### src/rtl/se15_pkg.sv
// Shared constants and types for the se15 scrambler/descrambler pair.
// Config addresses, reset defaults and the word/byte types used on both ends.
package se15_pkg;
    typedef logic [31:0] word_t;
    typedef logic [7:0]  byte_t;

    localparam logic [11:0] A_POLY = 12'h000;
    localparam logic [11:0] A_SEED = 12'h004;
    localparam logic [11:0] A_MASK = 12'h008;

    localparam word_t DEF_POLY = 32'h80200003;
    localparam word_t DEF_SEED = 32'hFFFFFFFF;
    localparam word_t DEF_MASK = 32'h000000FF;
endpackage

### src/rtl/se15_lfsr_step8.sv
// Advances a Galois LFSR eight steps and returns the eight output bits as a keystream byte.
// Purely combinational (zero latency), no flow control.
module se15_lfsr_step8
    import se15_pkg::*;
(
    input  word_t state,
    input  word_t poly,
    output word_t next_state,
    output byte_t ks
);
    word_t s;

    always_comb begin
        s  = state;
        ks = '0;
        for (int i = 0; i < 8; i++) begin
            ks[i] = s[0];
            s     = s >> 1;
            if (ks[i]) s = s ^ poly;
        end
        next_state = s;
    end
endmodule

### src/rtl/se15_descrambler.sv
// Recovers the data byte from each se15 scrambled word: 3-cycle latency, one word per clock,
// no backpressure (every pushin yields exactly one pushout three edges later).
module se15_descrambler
    import se15_pkg::*;
#(
    parameter int    WIN      = 32,
    parameter int    WOUT     = 8,
    parameter int    AW       = 12,
    parameter word_t RST_POLY = DEF_POLY,
    parameter word_t RST_SEED = DEF_SEED,
    parameter word_t RST_MASK = DEF_MASK
) (
    input  logic            clk,
    input  logic            rst,
    input  logic            write,
    input  logic [AW-1:0]   addr,
    input  logic [31:0]     lfsrdin,
    input  logic            pushin,
    input  logic [WIN-1:0]  datain,
    output logic            pushout,
    output logic [WOUT-1:0] dataout
);
    word_t poly_q, lfsr_q, mask_q;
    word_t lfsr_nxt;
    byte_t ks;

    logic  s1_vld;
    word_t s1_word, s1_mask;
    byte_t s1_ks;

    logic  s2_vld;
    byte_t s2_ext, s2_ks;

    byte_t      ext;
    logic [3:0] sel_cnt;

    logic wr_poly, wr_seed, wr_mask;
    assign wr_poly = write && (addr == AW'(A_POLY));
    assign wr_seed = write && (addr == AW'(A_SEED));
    assign wr_mask = write && (addr == AW'(A_MASK));

    se15_lfsr_step8 u_step (
        .state      (lfsr_q),
        .poly       (poly_q),
        .next_state (lfsr_nxt),
        .ks         (ks)
    );

    // Walk the staged mask from the LSB; the k-th set bit feeds ext[k], stopping after eight.
    always_comb begin
        ext     = '0;
        sel_cnt = '0;
        for (int i = 0; i < WIN; i++) begin
            if (s1_mask[i] && (sel_cnt < 4'd8)) begin
                ext[sel_cnt[2:0]] = s1_word[i];
                sel_cnt           = sel_cnt + 4'd1;
            end
        end
    end

    always_ff @(posedge clk) begin
        if (!rst) begin
            poly_q  <= RST_POLY;
            lfsr_q  <= RST_SEED;
            mask_q  <= RST_MASK;
            s1_vld  <= 1'b0;
            s1_word <= '0;
            s1_mask <= '0;
            s1_ks   <= '0;
            s2_vld  <= 1'b0;
            s2_ext  <= '0;
            s2_ks   <= '0;
            pushout <= 1'b0;
            dataout <= '0;
        end else begin
            if (wr_poly) poly_q <= lfsrdin;
            if (wr_mask) mask_q <= lfsrdin;
            // A seed write overrides the advance; a word pushed alongside it already used the old state.
            if (wr_seed)     lfsr_q <= lfsrdin;
            else if (pushin) lfsr_q <= lfsr_nxt;

            s1_vld <= pushin;
            if (pushin) begin
                s1_word <= datain;
                s1_mask <= mask_q;
                s1_ks   <= ks;
            end

            s2_vld <= s1_vld;
            if (s1_vld) begin
                s2_ext <= ext;
                s2_ks  <= s1_ks;
            end

            pushout <= s2_vld;
            if (s2_vld) dataout <= s2_ext ^ s2_ks;
        end
    end
endmodule

### config.mk
export PLATFORM = ihp-sg13g2
export DESIGN_NAME = se15_descrambler
export DESIGN_NICKNAME = d
export VERILOG_FILES = /design/src/rtl/se15_pkg.sv /design/src/rtl/se15_lfsr_step8.sv /design/src/rtl/se15_descrambler.sv
export SDC_FILE = /design/constraint.sdc
export NUM_CORES = 1
export LEC_CHECK = 0
export BUFFER_PORTS_ARGS = -buffer_cell sg13g2_buf_2
export CAP_MARGIN = 20
export CORE_ASPECT_RATIO = 1.1
export CORE_MARGIN = 22
export CORE_UTILIZATION = 58
export DETAILED_ROUTE_END_ITERATION = 7
export MAX_ROUTING_LAYER = Metal4
export PLACE_DENSITY = 0.84
export SETUP_SLACK_MARGIN = 0.2
export SYNTH_ARGS = -nofsm -noshare
export SYNTH_HDL_FRONTEND = slang
export SYNTH_SLANG_ARGS = --single-unit
### constraint.sdc
create_clock -name clk -period 9.9 [get_ports clk]
set_input_delay 0 -clock clk [delete_from_list [all_inputs] [get_ports clk]]
set_output_delay 0 -clock clk [all_outputs]
set_load 0.05 [all_outputs]
* Yosys cells after proc, flatten, opt, wreduce, memory -nomap -nowiden
Index checks and enable logic that the tools add are counted.
Word-level totals: register bits after elaboration 195, input bits 80, output and inout bits 9, logic and storage cells 379
Operators by class: $add $sub $neg 30, $lt $le $gt $ge 93, eq/ne operators 2, mux-type cells 166, bitwise logic cells 9, reduce and logical (&&, ||, !) cells 67
Operators with widths (number):
- 2-to-1 mux 32 bit | 10
- bitwise XOR 31 x 32 -> 32 bit | 8
- bitwise mux 8 bit | 31
- 2-to-1 mux 8 bit | 31
- < comparator 3 x 4 -> 1 bit (second input constant) | 31
- < comparator 4 bit (second input constant) | 31
- adder 4 x 1 -> 4 bit (second input constant) | 30
- 2-to-1 mux 4 bit | 30
- demux 1 bit (select 3 bit) | 31
- >= comparator 3 x 1 -> 1 bit (second input constant) | 31
- logical AND 1 bit | 65
- 2-to-1 mux 1 bit | 33
- equality test 12 x 3 -> 1 bit (second input constant) | 1
- equality test 12 x 4 -> 1 bit (second input constant) | 1
- logical NOT 12 bit | 1
- bitwise XOR 8 bit | 1
- nonzero test 2 bit | 1

* Depth between registers and ports, before layout
Gate-level depths: netlist of run 1.
depth in word-level cells 97, depth in mapped cells 56, mapped depth without buffers 32

* Hierarchy
Synthesis of run 1 repeated with hierarchy kept, for this count alone.
Unflattened totals: cells, all modules 3428, area, all modules 41512.0 um^2
Modules (own cells, without submodules):
- se15_descrambler | times used 1, cells an instance 2052, area each 28543.2 um^2, sequential area each 9552.8 um^2
- se15_lfsr_step8 | times used 1, cells an instance 1376, area each 12968.8 um^2, sequential area each 0.0 um^2

* Least setup slack after synthesis of run 1
OpenSTA, ideal clock, no wires.
path type register to register, start point reg s1_mask[2], end point reg s2_ext[0], library setup time 0.122 ns, arrival time 6.017 ns, required time 9.778 ns, path slack 3.760 ns, stages on the path, launching flop included 55, buffers on the path 22, period minus slack after synthesis 6.140 ns, path through dfrbpq_1 -> buf_16 -> xor2_1 -> xor2_1 -> buf_8 -> xnor2_1 -> xor2_1 -> buf_4 -> mux2_1 -> buf_2 -> nor2_1 -> buf_4 -> nor2b_1 -> buf_2 -> a22oi_1 -> buf_4 -> and2_1 -> buf_1 -> [19 not listed] -> buf_2 -> o21ai_1 -> a21o_1 -> buf_4 -> nor2_1 -> buf_2 -> or4_1 -> buf_4 -> a221oi_1 -> buf_2 -> nand2_2 -> a21o_2 -> buf_8 -> mux2_1 -> buf_8 -> xor2_1 -> or4_1 -> a21oi_2
On the way: cells in the longest elaborated chain, start to end 92, elaborated cells between the ends (all ways) 320, those cells by class 28 x add/sub; 87 x order compare; 146 x mux; 59 x reduce/logical
Ends and longest elaborated chain:
- from (decl) | line se15_descrambler.sv:28 | word_t s1_word, s1_mask;
- from (signal assigned) | line se15_descrambler.sv:85 | s1_mask <= mask_q;
- logical AND 1 bit (*) | line se15_descrambler.sv:54 | if (s1_mask[i] && (sel_cnt < 4'd8)) begin
- 2-to-1 mux 4 bit | line se15_descrambler.sv:54
- < comparator 4 bit | line se15_descrambler.sv:54
- logical AND 1 bit | line se15_descrambler.sv:54
- 2-to-1 mux 4 bit | line se15_descrambler.sv:54
- < comparator 4 bit | line se15_descrambler.sv:54
- logical AND 1 bit | line se15_descrambler.sv:54
- 2-to-1 mux 4 bit | line se15_descrambler.sv:54
- [76 not listed]
- logical AND 1 bit | line se15_descrambler.sv:54
- 2-to-1 mux 4 bit | line se15_descrambler.sv:54
- < comparator 3 x 4 -> 1 bit (not written as such) or >= comparator 3 x 1 -> 1 bit (tied branches) | line se15_descrambler.sv:55 | ext[sel_cnt[2:0]] = s1_word[i];
- logical AND 1 bit (not written as such) | line se15_descrambler.sv:55
- 2-to-1 mux 1 bit (not written as such) | line se15_descrambler.sv:55
- demux 1 bit (select 3 bit) | line se15_descrambler.sv:55
- bitwise mux 8 bit | line se15_descrambler.sv:55
- 2-to-1 mux 8 bit (*) | line se15_descrambler.sv:54
- to (signal assigned) | line se15_descrambler.sv:91 | s2_ext <= ext;
- to (decl) | line se15_descrambler.sv:32 | byte_t s2_ext, s2_ks;
Mark *: on every way between the ends. The rest lies on a longest branch, timed or not. A chain may end at the register's enable or synchronous reset.

* Final worst setup path of run 1
start point reg s1_mask[2], end point reg s2_ext[2]
Same word-level chain as after synthesis.

==> flow_summary.ini, run 1 <==
[status]
run_status = complete, but fails checks
violations = fanout limit

[yosys]
ys_seq_area_share_pct = 27.20
ys_warn_count = 1
synthSimpleGateAreaFrac_pct = 30.10
synth-compound-area-share_pct = 14.42
muxShareOfSynthArea_pct = 6.458
syn_area_per_cell_um2 = 12.87
dominantRegCellSynth = dfrbpq_1
synth_xor_xnor_area_share_pct = 12.40
synth.distinct_cells = 40
syn-cell-area_mm2 = 0.03512
syn_inst = 2728
synth_comb_area_leader = simple AND/OR/NAND/NOR gates
ys_ff_latch = 195

[place]
gp_congestion = 0.7061
hpwl_um = 57810
dp.cells = 2895
numPortBuffers = 88
place_ws_ns = 1.821

[routing]
drc = 0
via_per_inst = 6.478
drt-pass1-iter-count = 5
antenna_left = 0
drt_iter0_drc = 1663
wl_metal3_um = 30330
wl_metal2_um = 37420
drt-total-wl_um = 74270
highest_layer = Metal4
dr_wl_metal4_um = 6517
wl_per_cell_um = 24.57
vias = 19580

[global_route]
grt_overflow = 0
antenna_found_initial = 0
grt_pass1_vias = 18900
grt_pass1_wl_um = 119600
track_usage_pct = 15.89
grt_max_degree = 17

[critical_path]
reg2reg_depth = 37
cp-end-kind = register
r2r_end = s2_ext[2]$_SDFFE_PN0P_
critPathSlowestCell = a221oi_1
r2r_slack_ns = 1.39
worstPathMaxFanout = 8
critPathMostFrequentCell = a221oi_1
slowest_delay_ns = 0.38
cp.arrival_ns = 8.76
r2r_start = s1_mask[2]$_SDFFE_PN0P_
cp.required_ns = 10.14
path_class = register to register
start_kind = register

[sta]
setup_tns_ns = 0
fanout_violations = 1
tightest_slew_ns = 0.8979
maxSlewHeadroom_pct = 64.19
max_freq_ghz = 0.1174
hold_violations = 0
fin_crit_sh_pct = 86.01
slew_violations = 0
setup_viol = 0
fin_ws_ns = 1.385
finClkSkew_ns = 0.01055
layout_min_cycle_time_ns = 8.515
rsz0062_at_grt = false

[cells_and_area]
drive_gt1_share_pct = 5.361
antennaDiodeCount = 0
mostFrequentLayoutCells = 497 x nand2_1, 283 x xnor2_1, 220 x buf_1
fin_nets = 3101
layout.cells.non_filler = 3022
layout.cells.most_common = nand2_1
synthToLayoutAreaGrowth_pct = 10.01
multiInputGateArea_mm2 = 0.02226
area.sequential_mm2 = 0.009553
nFillCells = 3025

[floorplanning]
die-area_mm2 = 0.08417
boundaryPins = 89
num_rows = 68
die-height_um = 302.1
initial_core_util_pct = 58.33
core_mm2 = 0.06021
taps = 0
die_width_um = 278.6

[min_path]
hp-class = primary input to register
worstHoldPathCells = 7
whs_endpoint = lfsr_q[1]$_SDFFE_PN1P_
min_from = addr[1]

[power]
power_w = 0.003291
p_leak_nw = 1582
power_density_mw_per_mm2 = 85.17
vdd_drop_max_mv = 2.711

[cts]
post_cts_resized = 0
cts_tree = done
clock_sinks = 195
clk_latency_ns = 0.38
clk_pin_slew_ns = 0.03
root_buffer = buf_8
htree_levels = 5
cts_buffers = 49
clk_path_buf_depth = 3

[run]
cap_violations = 0
through the flow:
step	area, um2	hold WS [ns]	util, %
floorplan	36530	0.1233	-
finish	38640	0.1266	64.17
global route	38640	0.1381	64.17
global placement	35890	0.2087	59.61
detailed placement	35890	0.2216	59.61
CTS	38640	0.08171	64.17
synth_stat cells (30+ instances only):
master,instances,area [um2]
nand2b_1,51,462.7
a22oi_1,32,347.2
or2_1,30,272.2
a21o_1,37,469.9
and2_1,199,1805
nor4_1,31,337.5
buf_1,224,1626
dfrbpq_1,195,9553
nand3_1,75,680.4
buf_4,36,522.5
inv_1,50,272.2
buf_2,64,580.6
nor3_1,57,517.1
mux2_1,125,2268
nand2_1,497,3607
a221oi_1,76,1103
o21ai_1,191,1733
nor2b_1,38,344.7
xnor2_1,283,4108
nand4_1,39,424.6
a21oi_1,141,1279
nor2_1,136,987.0
state kept, by name (all words and copies together) (netlist names), 32 cells and up:
register  count
poly_q       32
s1_word      32
lfsr_q       32
mask_q       32
s1_mask      32
per-layer routing:
metal	GRT usage, %	vias up
Metal4	0.7916	0
Metal5	-	-
Metal3	16.55	1077
Metal2	30.14	8869
Metal1	-	9631
final cells by class:
type	count	area share, %
tie cells	195	3.663
clock inverters	3	0.04227
multi-input cells	2147	57.60
clock buffers	49	3.893
flip-flops and latches	195	24.73
repair buffers	383	9.369
inverters	50	0.7044
logic make-up after synthesis:
kind of cell    Yosys count
mux                     125
other cells               1
compound gates          486
flops                   195
simple gates           1236
buf+inv                 385
xor+xnor                300
how the worst max path moves through the flow:
stage                                  end                    start  cells after the start  slack (ns)
floorplan           s2_ext[0]$_SDFFE_PN0P_  s1_mask[2]$_SDFFE_PN0P_                     54        3.76
global placement    s2_ext[4]$_SDFFE_PN0P_  s1_mask[2]$_SDFFE_PN0P_                     39        2.26
detailed placement  s2_ext[4]$_SDFFE_PN0P_  s1_mask[2]$_SDFFE_PN0P_                     37        1.82
CTS                 s2_ext[2]$_SDFFE_PN0P_  s1_mask[2]$_SDFFE_PN0P_                     38        1.71
global route        s2_ext[2]$_SDFFE_PN0P_  s1_mask[2]$_SDFFE_PN0P_                     35        0.77
finish              s2_ext[2]$_SDFFE_PN0P_  s1_mask[2]$_SDFFE_PN0P_                     37        1.39
worst max-delay path, delay by kind of cell (launching register included):
kind / cells / cell delay (ns)
buffers and inverters: 5 / 0.90
XOR/XNOR: 6 / 1.53
AND/OR/NAND/NOR: 13 / 2.53
flip-flops: 1 / 0.24
AO/OA/AOI/OAI: 13 / 3.18
where the power goes:
group	switching, W	internal [W]
registers	0.0000266	0.00112
logic	0.000889	0.000520
clock network	0.000251	0.000481
total	0.00117	0.00212
what timing repair did:
action / 4_1_cts / 5_1_grt
hold buffers: 75 / 0
setup buffers: 0 / 0
endpoints found under the hold margin: 134 / 0
Power figures use the tool's default switching activity.
==> run 2, diff against run 1 <==
CTS_CLUSTER_SIZE = 8   (was not set)
GPL_ROUTABILITY_DRIVEN = 0   (was not set)
PLACE_DENSITY = 0.87   (was 0.84)
clock period = 7.5 ns   (was 9.9 ns; I/O delays follow)
==> run 2 against run 1 <==
Effect of this change:
- the flow still finishes with violations (fanout limit)
- cell area rose by 2.2%
- total power up 33%
- via count is 4.6% higher
- worst hold slack worse by 0.066 ns
- final cell count rose by 3.4%
- clock skew rose by 0.0026 ns
- sequential power up 32%
- clock power rose by 33%
- setup slack lost 1.1 ns
- first-iteration DRC count increased by 15%
- non-clock buffer count grew 103
- highest routed layer unchanged
==> flow_summary.ini, run 2 (synthesis results as in run 1) <==
[status]
run_status = complete, but fails checks
violations = fanout limit

[global_route]
grt_pass1_wl_um = 121200
use_metal4_pct = 0.9262
track_usage_pct = 16.17
grt.busiest_layer = Metal2
antenna_found_initial = 0
use_metal2_pct = 30.90
grt_pass1_vias = 19000
grt_overflow = 0
grt_use_metal3_pct = 16.57
grt_max_degree = 17

[power]
combPwrFrac_pct = 43.2
seq_power_share_pct = 34.6
p_leak_nw = 1553
power_density_mw_per_mm2 = 110.9
power_switching_w = 0.001562
internal_power_w = 0.002816
p_sw_share_pct = 35.67
vdd_drop_max_mv = 5.077
p_clk_share_pct = 22.2

[cts]
root_buffer = buf_8
cts_tree = done
clk_latency_ns = 0.38
cts_buffers = 49
clock_sinks = 195
clk_path_buf_depth = 3
htree_levels = 5
clk_pin_slew_ns = 0.03

[cells_and_area]
layout.cells.most_common = nand2_1
area.sequential_mm2 = 0.009553
fin_nets = 3204
nFillCells = 2910
multiInputGateArea_mm2 = 0.02236
synthToLayoutAreaGrowth_pct = 12.42
antennaDiodeCount = 0
mostFrequentLayoutCells = 495 x nand2_1, 302 x buf_1, 283 x xnor2_1
fin_util_pct = 65.57
drive_gt1_share_pct = 6.752

[critical_path]
r2r_end = s2_ext[6]$_SDFFE_PN0P_
worstPathMaxFanout = 7
critPathSlowestCell = dfrbpq_1
cp.arrival_ns = 7.47
crit_path_end = s2_ext[6]$_SDFFE_PN0P_
start_kind = register
startpoint = s1_mask[3]$_SDFFE_PN0P_
cp.required_ns = 7.74
reg2reg_depth = 46
cp-end-kind = register
critPathMostFrequentCell = buf_1
path_class = register to register
r2r_slack_ns = 0.27
slowest_delay_ns = 0.25
r2r_start = s1_mask[3]$_SDFFE_PN0P_

[sta]
tightest_slew_ns = 0.4612
layout_min_cycle_time_ns = 7.230
finClkSkew_ns = 0.01319
fanout_violations = 1
max_freq_ghz = 0.1383
setup_viol = 0
hold_violations = 0
fin_crit_sh_pct = 96.39
maxSlewHeadroom_pct = 81.61
fin_ws_ns = 0.2705
slew_violations = 0

[floorplanning]
boundaryPins = 89
die-area_mm2 = 0.08417
initial_core_util_pct = 58.33
num_rows = 68
taps = 0
core_mm2 = 0.06021
die-height_um = 302.1
die_width_um = 278.6

[run]
cap_violations = 0

[routing]
drt_iter0_drc = 1906
drt-pass1-iter-count = 5
via_per_inst = 6.551
drt-total-wl_um = 78280
drc = 0
wl_per_cell_um = 25.05
vias = 20470
antenna_left = 0

[min_path]
hp-class = primary input to register

[place]
place_ws_ns = -0.1329
hpwl_um = 58660
numPortBuffers = 88
[run 2: changes by cell type in the layout (fill, tap and decap cells not counted), sizes merged]
cell,previous run,this run
buf,357,466
dlygate4sd3,75,69
[run 2: critical path: cells and delay by family, from the launching register on]
kind                      cells  cell delay, ns
AOI/OAI and AO/OA            15            2.45
xor gates and xnor gates      5            1.00
buffers and inverters        14            1.76
DFF                           1            0.25
and+or+nand+nor              12            1.62
[run 2: layout make-up]
| class | instances | area share (%) |
|---|---|---|
| multi-input cells | 2147 | 56.63 |
| flip-flops and latches | 195 | 24.20 |
| repair buffers | 486 | 11.05 |
| clock buffers | 49 | 3.810 |
| tie cells | 195 | 3.585 |
| inverters | 50 | 0.6893 |
| clock inverters | 3 | 0.04136 |
[run 2: per-stage QoR]
step | total power [W] | hold slack (ns) | setup TNS [ns] | instances | cell area, um2
2_1_floorplan | 0.002958 | 0.1233 | 0 | 2922 | 36530
3_3_place_gp | 0.003226 | 0.1952 | 0 | 2911 | 36010
3_5_place_dp | 0.003286 | 0.1962 | -0.6148 | 2911 | 36010
4_1_cts | 0.004307 | 0.03999 | 0 | 3043 | 38770
5_1_grt | 0.004589 | 0.05740 | -0.6635 | 3125 | 39480
6_report | 0.004380 | 0.06082 | 0 | 3125 | 39480
[run 2: how the worst min path moves through the flow]
stage / start / endpoint / slack (ns) / cells past startpoint
floorplan: lfsrdin[0] / poly_q[0]$_SDFFE_PN1P_ / 0.12 / 2
global placement: rst / s1_word[23]$_SDFFE_PN0P_ / 0.20 / 2
detailed placement: rst / s1_word[26]$_SDFFE_PN0P_ / 0.20 / 2
CTS: pushin / s1_mask[10]$_SDFFE_PN0P_ / 0.04 / 5
global route: pushin / s1_mask[10]$_SDFFE_PN0P_ / 0.06 / 5
finish: pushin / s1_mask[10]$_SDFFE_PN0P_ / 0.06 / 5
[run 2: layer usage]
layer   routed length, um  vias up
Metal1                  -     9824
Metal4               8394        0
Metal5                  0        -
Metal3              31150     1434
Metal2              38730     9214
[run 2: what timing repair did]
item / in CTS / in global routing
gates resized for setup: 3 / 27
setup buffers: 11 / 82
endpoints found under the hold margin: 129 / 0
hold buffers: 69 / 0
endpoints found under the setup margin: 8 / 8
pin swaps: 6 / 39
[run 2: power by group through the flow]
stage                     registers (W)  clock network (W)  logic (W)
after floorplan                 0.00151                  0    0.00144
after global placement          0.00153                  0    0.00170
final                           0.00152           0.000974    0.00189
after detailed placement        0.00153                  0    0.00176
after global routing            0.00152            0.00102    0.00205
after CTS                       0.00152           0.000980    0.00181
==> run 3, diff against run 2 <==
CELL_PAD_IN_SITES_DETAIL_PLACEMENT = 1   (was not set)
CELL_PAD_IN_SITES_GLOBAL_PLACEMENT = 2   (was not set)
CORE_UTILIZATION = 37   (was 58)
PLACE_DENSITY = 0.88   (was 0.87)
==> run 3 against run 2 <==
Effect of this change:
- the flow finishes with violations (hold timing, fanout limit)
- global-route usage down 3.6 points
- register-to-register slack improved by 0.32 ns
- clock skew fell by 0.0021 ns
- die area increased by 47%
- worst hold slack got worse by 0.067 ns
- via count shrank 5.1%
- clock power grew 39%
- fmax is 4.6% higher
- cell area rose by 2.1%
- first-iteration DRC count down 37%
- sequential share of layout area down 0.49 points
- critical path type unchanged
- largest cell class unchanged
==> flow_summary.ini, run 3 (synthesis results as in run 1) <==
[status]
run_status = complete, but fails checks
violations = hold timing, fanout limit

[critical_path]
slowest_delay_ns = 0.29
start_kind = register
cp-end-kind = register
startpoint = s1_mask[4]$_SDFFE_PN0P_
reg2reg_depth = 41
r2r_slack_ns = 0.59
cp.required_ns = 7.68
critPathSlowestCell = a221oi_1
path_class = register to register
r2r_start = s1_mask[4]$_SDFFE_PN0P_
r2r_end = s2_ext[0]$_SDFFE_PN0P_
crit_path_end = s2_ext[0]$_SDFFE_PN0P_
critPathMostFrequentCell = buf_1
worstPathMaxFanout = 8
cp.arrival_ns = 7.09

[floorplanning]
boundaryPins = 89
die_width_um = 337.8
taps = 0
num_rows = 85
die-area_mm2 = 0.1240
die-height_um = 367.1
initial_core_util_pct = 37.27
core_mm2 = 0.09423

[sta]
fin_ws_ns = 0.5895
slew_violations = 0
fin_crit_sh_pct = 92.14
fanout_violations = 1
maxSlewHeadroom_pct = 52.88
whs_ns = -0.005975
rsz0062_at_grt = false
tightest_slew_ns = 1.181
layout_min_cycle_time_ns = 6.910
setup_viol = 0
finClkSkew_ns = 0.01109
hold_violations = 2
max_freq_ghz = 0.1447

[cells_and_area]
layout.cells.most_common = nand2_1
mostFrequentLayoutCells = 492 x nand2_1, 306 x buf_1, 283 x xnor2_1
fin_nets = 3210
multiInputGateArea_mm2 = 0.02241
layout.cells.non_filler = 3131
area.sequential_mm2 = 0.009553
drive_gt1_share_pct = 7.122
synthToLayoutAreaGrowth_pct = 14.75
antennaDiodeCount = 0
nFillCells = 6999

[power]
power_density_mw_per_mm2 = 119.3
p_sw_share_pct = 34.62
power_switching_w = 0.001664
seq_power_share_pct = 31.6
vdd_drop_max_mv = 7.427
p_leak_nw = 3253
internal_power_w = 0.003139
p_clk_share_pct = 28.2
combPwrFrac_pct = 40.3

[routing]
drc = 0
antenna_left = 0
drt-total-wl_um = 87960
dr_wl_metal4_um = 3055
vias = 19420
drt_iter0_drc = 1194
via_per_inst = 6.202
wl_metal3_um = 39410
highest_layer = Metal4
drt-pass1-iter-count = 5
wl_metal2_um = 45490
wl_per_cell_um = 28.09

[place]
numPortBuffers = 88
dp.cells = 2911
hpwl_um = 68660
place_ws_ns = -0.3303

[cts]
clk_latency_ns = 0.31
cts_buffers = 49
root_buffer = buf_16
clock_sinks = 195
clk_pin_slew_ns = 0.02
htree_levels = 5
clk_path_buf_depth = 3
cts_tree = done

[global_route]
grt_pass1_vias = 20070
grt_max_degree = 17
track_usage_pct = 12.61
grt_overflow = 0
grt_pass1_wl_um = 136000
antenna_found_initial = 0

[run]
cap_violations = 0

[min_path]
hp-class = primary input to register
[run 3: metrics by stage]
stage | cell area [um2] | util (%) | hold WS, ns | power [W] | setup TNS, ns
finish | 40300 | 42.77 | -0.005975 | 0.004806 | 0
CTS | 39550 | 41.98 | 0.0001493 | 0.004778 | 0
global route | 40300 | 42.77 | 0.01211 | 0.005082 | 0
floorplan | 36530 | - | 0.1233 | 0.002958 | 0
detailed placement | 36010 | 38.21 | 0.2363 | 0.003365 | -1.986
global placement | 36010 | 38.21 | 0.2239 | 0.003306 | 0
[run 3: routing by layer]
metal | up-vias | global-route usage, %
Metal1 | 9842 | -
Metal2 | 9032 | 22.51
Metal3 | 544 | 14.69
Metal4 | 0 | 0.09336
Metal5 | - | -
[run 3: how the worst min path moves through the flow]
stage           startpoint                 endpoint  depth (start not counted)
2_1_floorplan   lfsrdin[0]   poly_q[0]$_SDFFE_PN1P_                          2
3_3_place_gp    lfsrdin[7]   mask_q[7]$_SDFFE_PN1P_                          3
3_5_place_dp   lfsrdin[31]  poly_q[31]$_SDFFE_PN1P_                          3
4_1_cts        lfsrdin[21]  poly_q[21]$_SDFFE_PN1P_                          3
5_1_grt        lfsrdin[21]  lfsr_q[21]$_SDFFE_PN1P_                          3
6_report       lfsrdin[21]  poly_q[21]$_SDFFE_PN1P_                          3
[run 3: layout make-up]
| cell class | count | share of cell area, % |
|---|---|---|
| clock buffer | 49 | 5.515 |
| clock inverter | 3 | 0.04052 |
| inverter | 50 | 0.6753 |
| multi-input combinational | 2147 | 55.60 |
| sequential | 195 | 23.70 |
| tie | 195 | 3.512 |
| timing repair buffer | 492 | 10.95 |
[run 3: worst max-delay path: cells and delay by family, from the launching register on]
kind	cells	cell delay (ns)
XOR/XNOR	1	0.14
AO/OA/AOI/OAI	15	2.71
AND/OR/NAND/NOR	14	1.98
buffers and inverters	9	1.31
multiplexers	2	0.40
flip-flops	1	0.25
[run 3: power by group through the flow]
stage               Sequential [W]  Clock [W]  Combinational [W]
finish                     0.00152    0.00135            0.00193
global route               0.00152    0.00142            0.00214
CTS                        0.00152    0.00137            0.00189
detailed placement         0.00153          0            0.00184
global placement           0.00153          0            0.00178
floorplan                  0.00151          0            0.00144
[run 3: repair_timing]
action,4_1_cts,5_1_grt
pin swaps,12,51
hold endpoints to repair,112,0
setup buffers,22,79
resized for setup,4,36
endpoints found under the setup margin,8,8
cloned,0,0
hold buffers,67,0
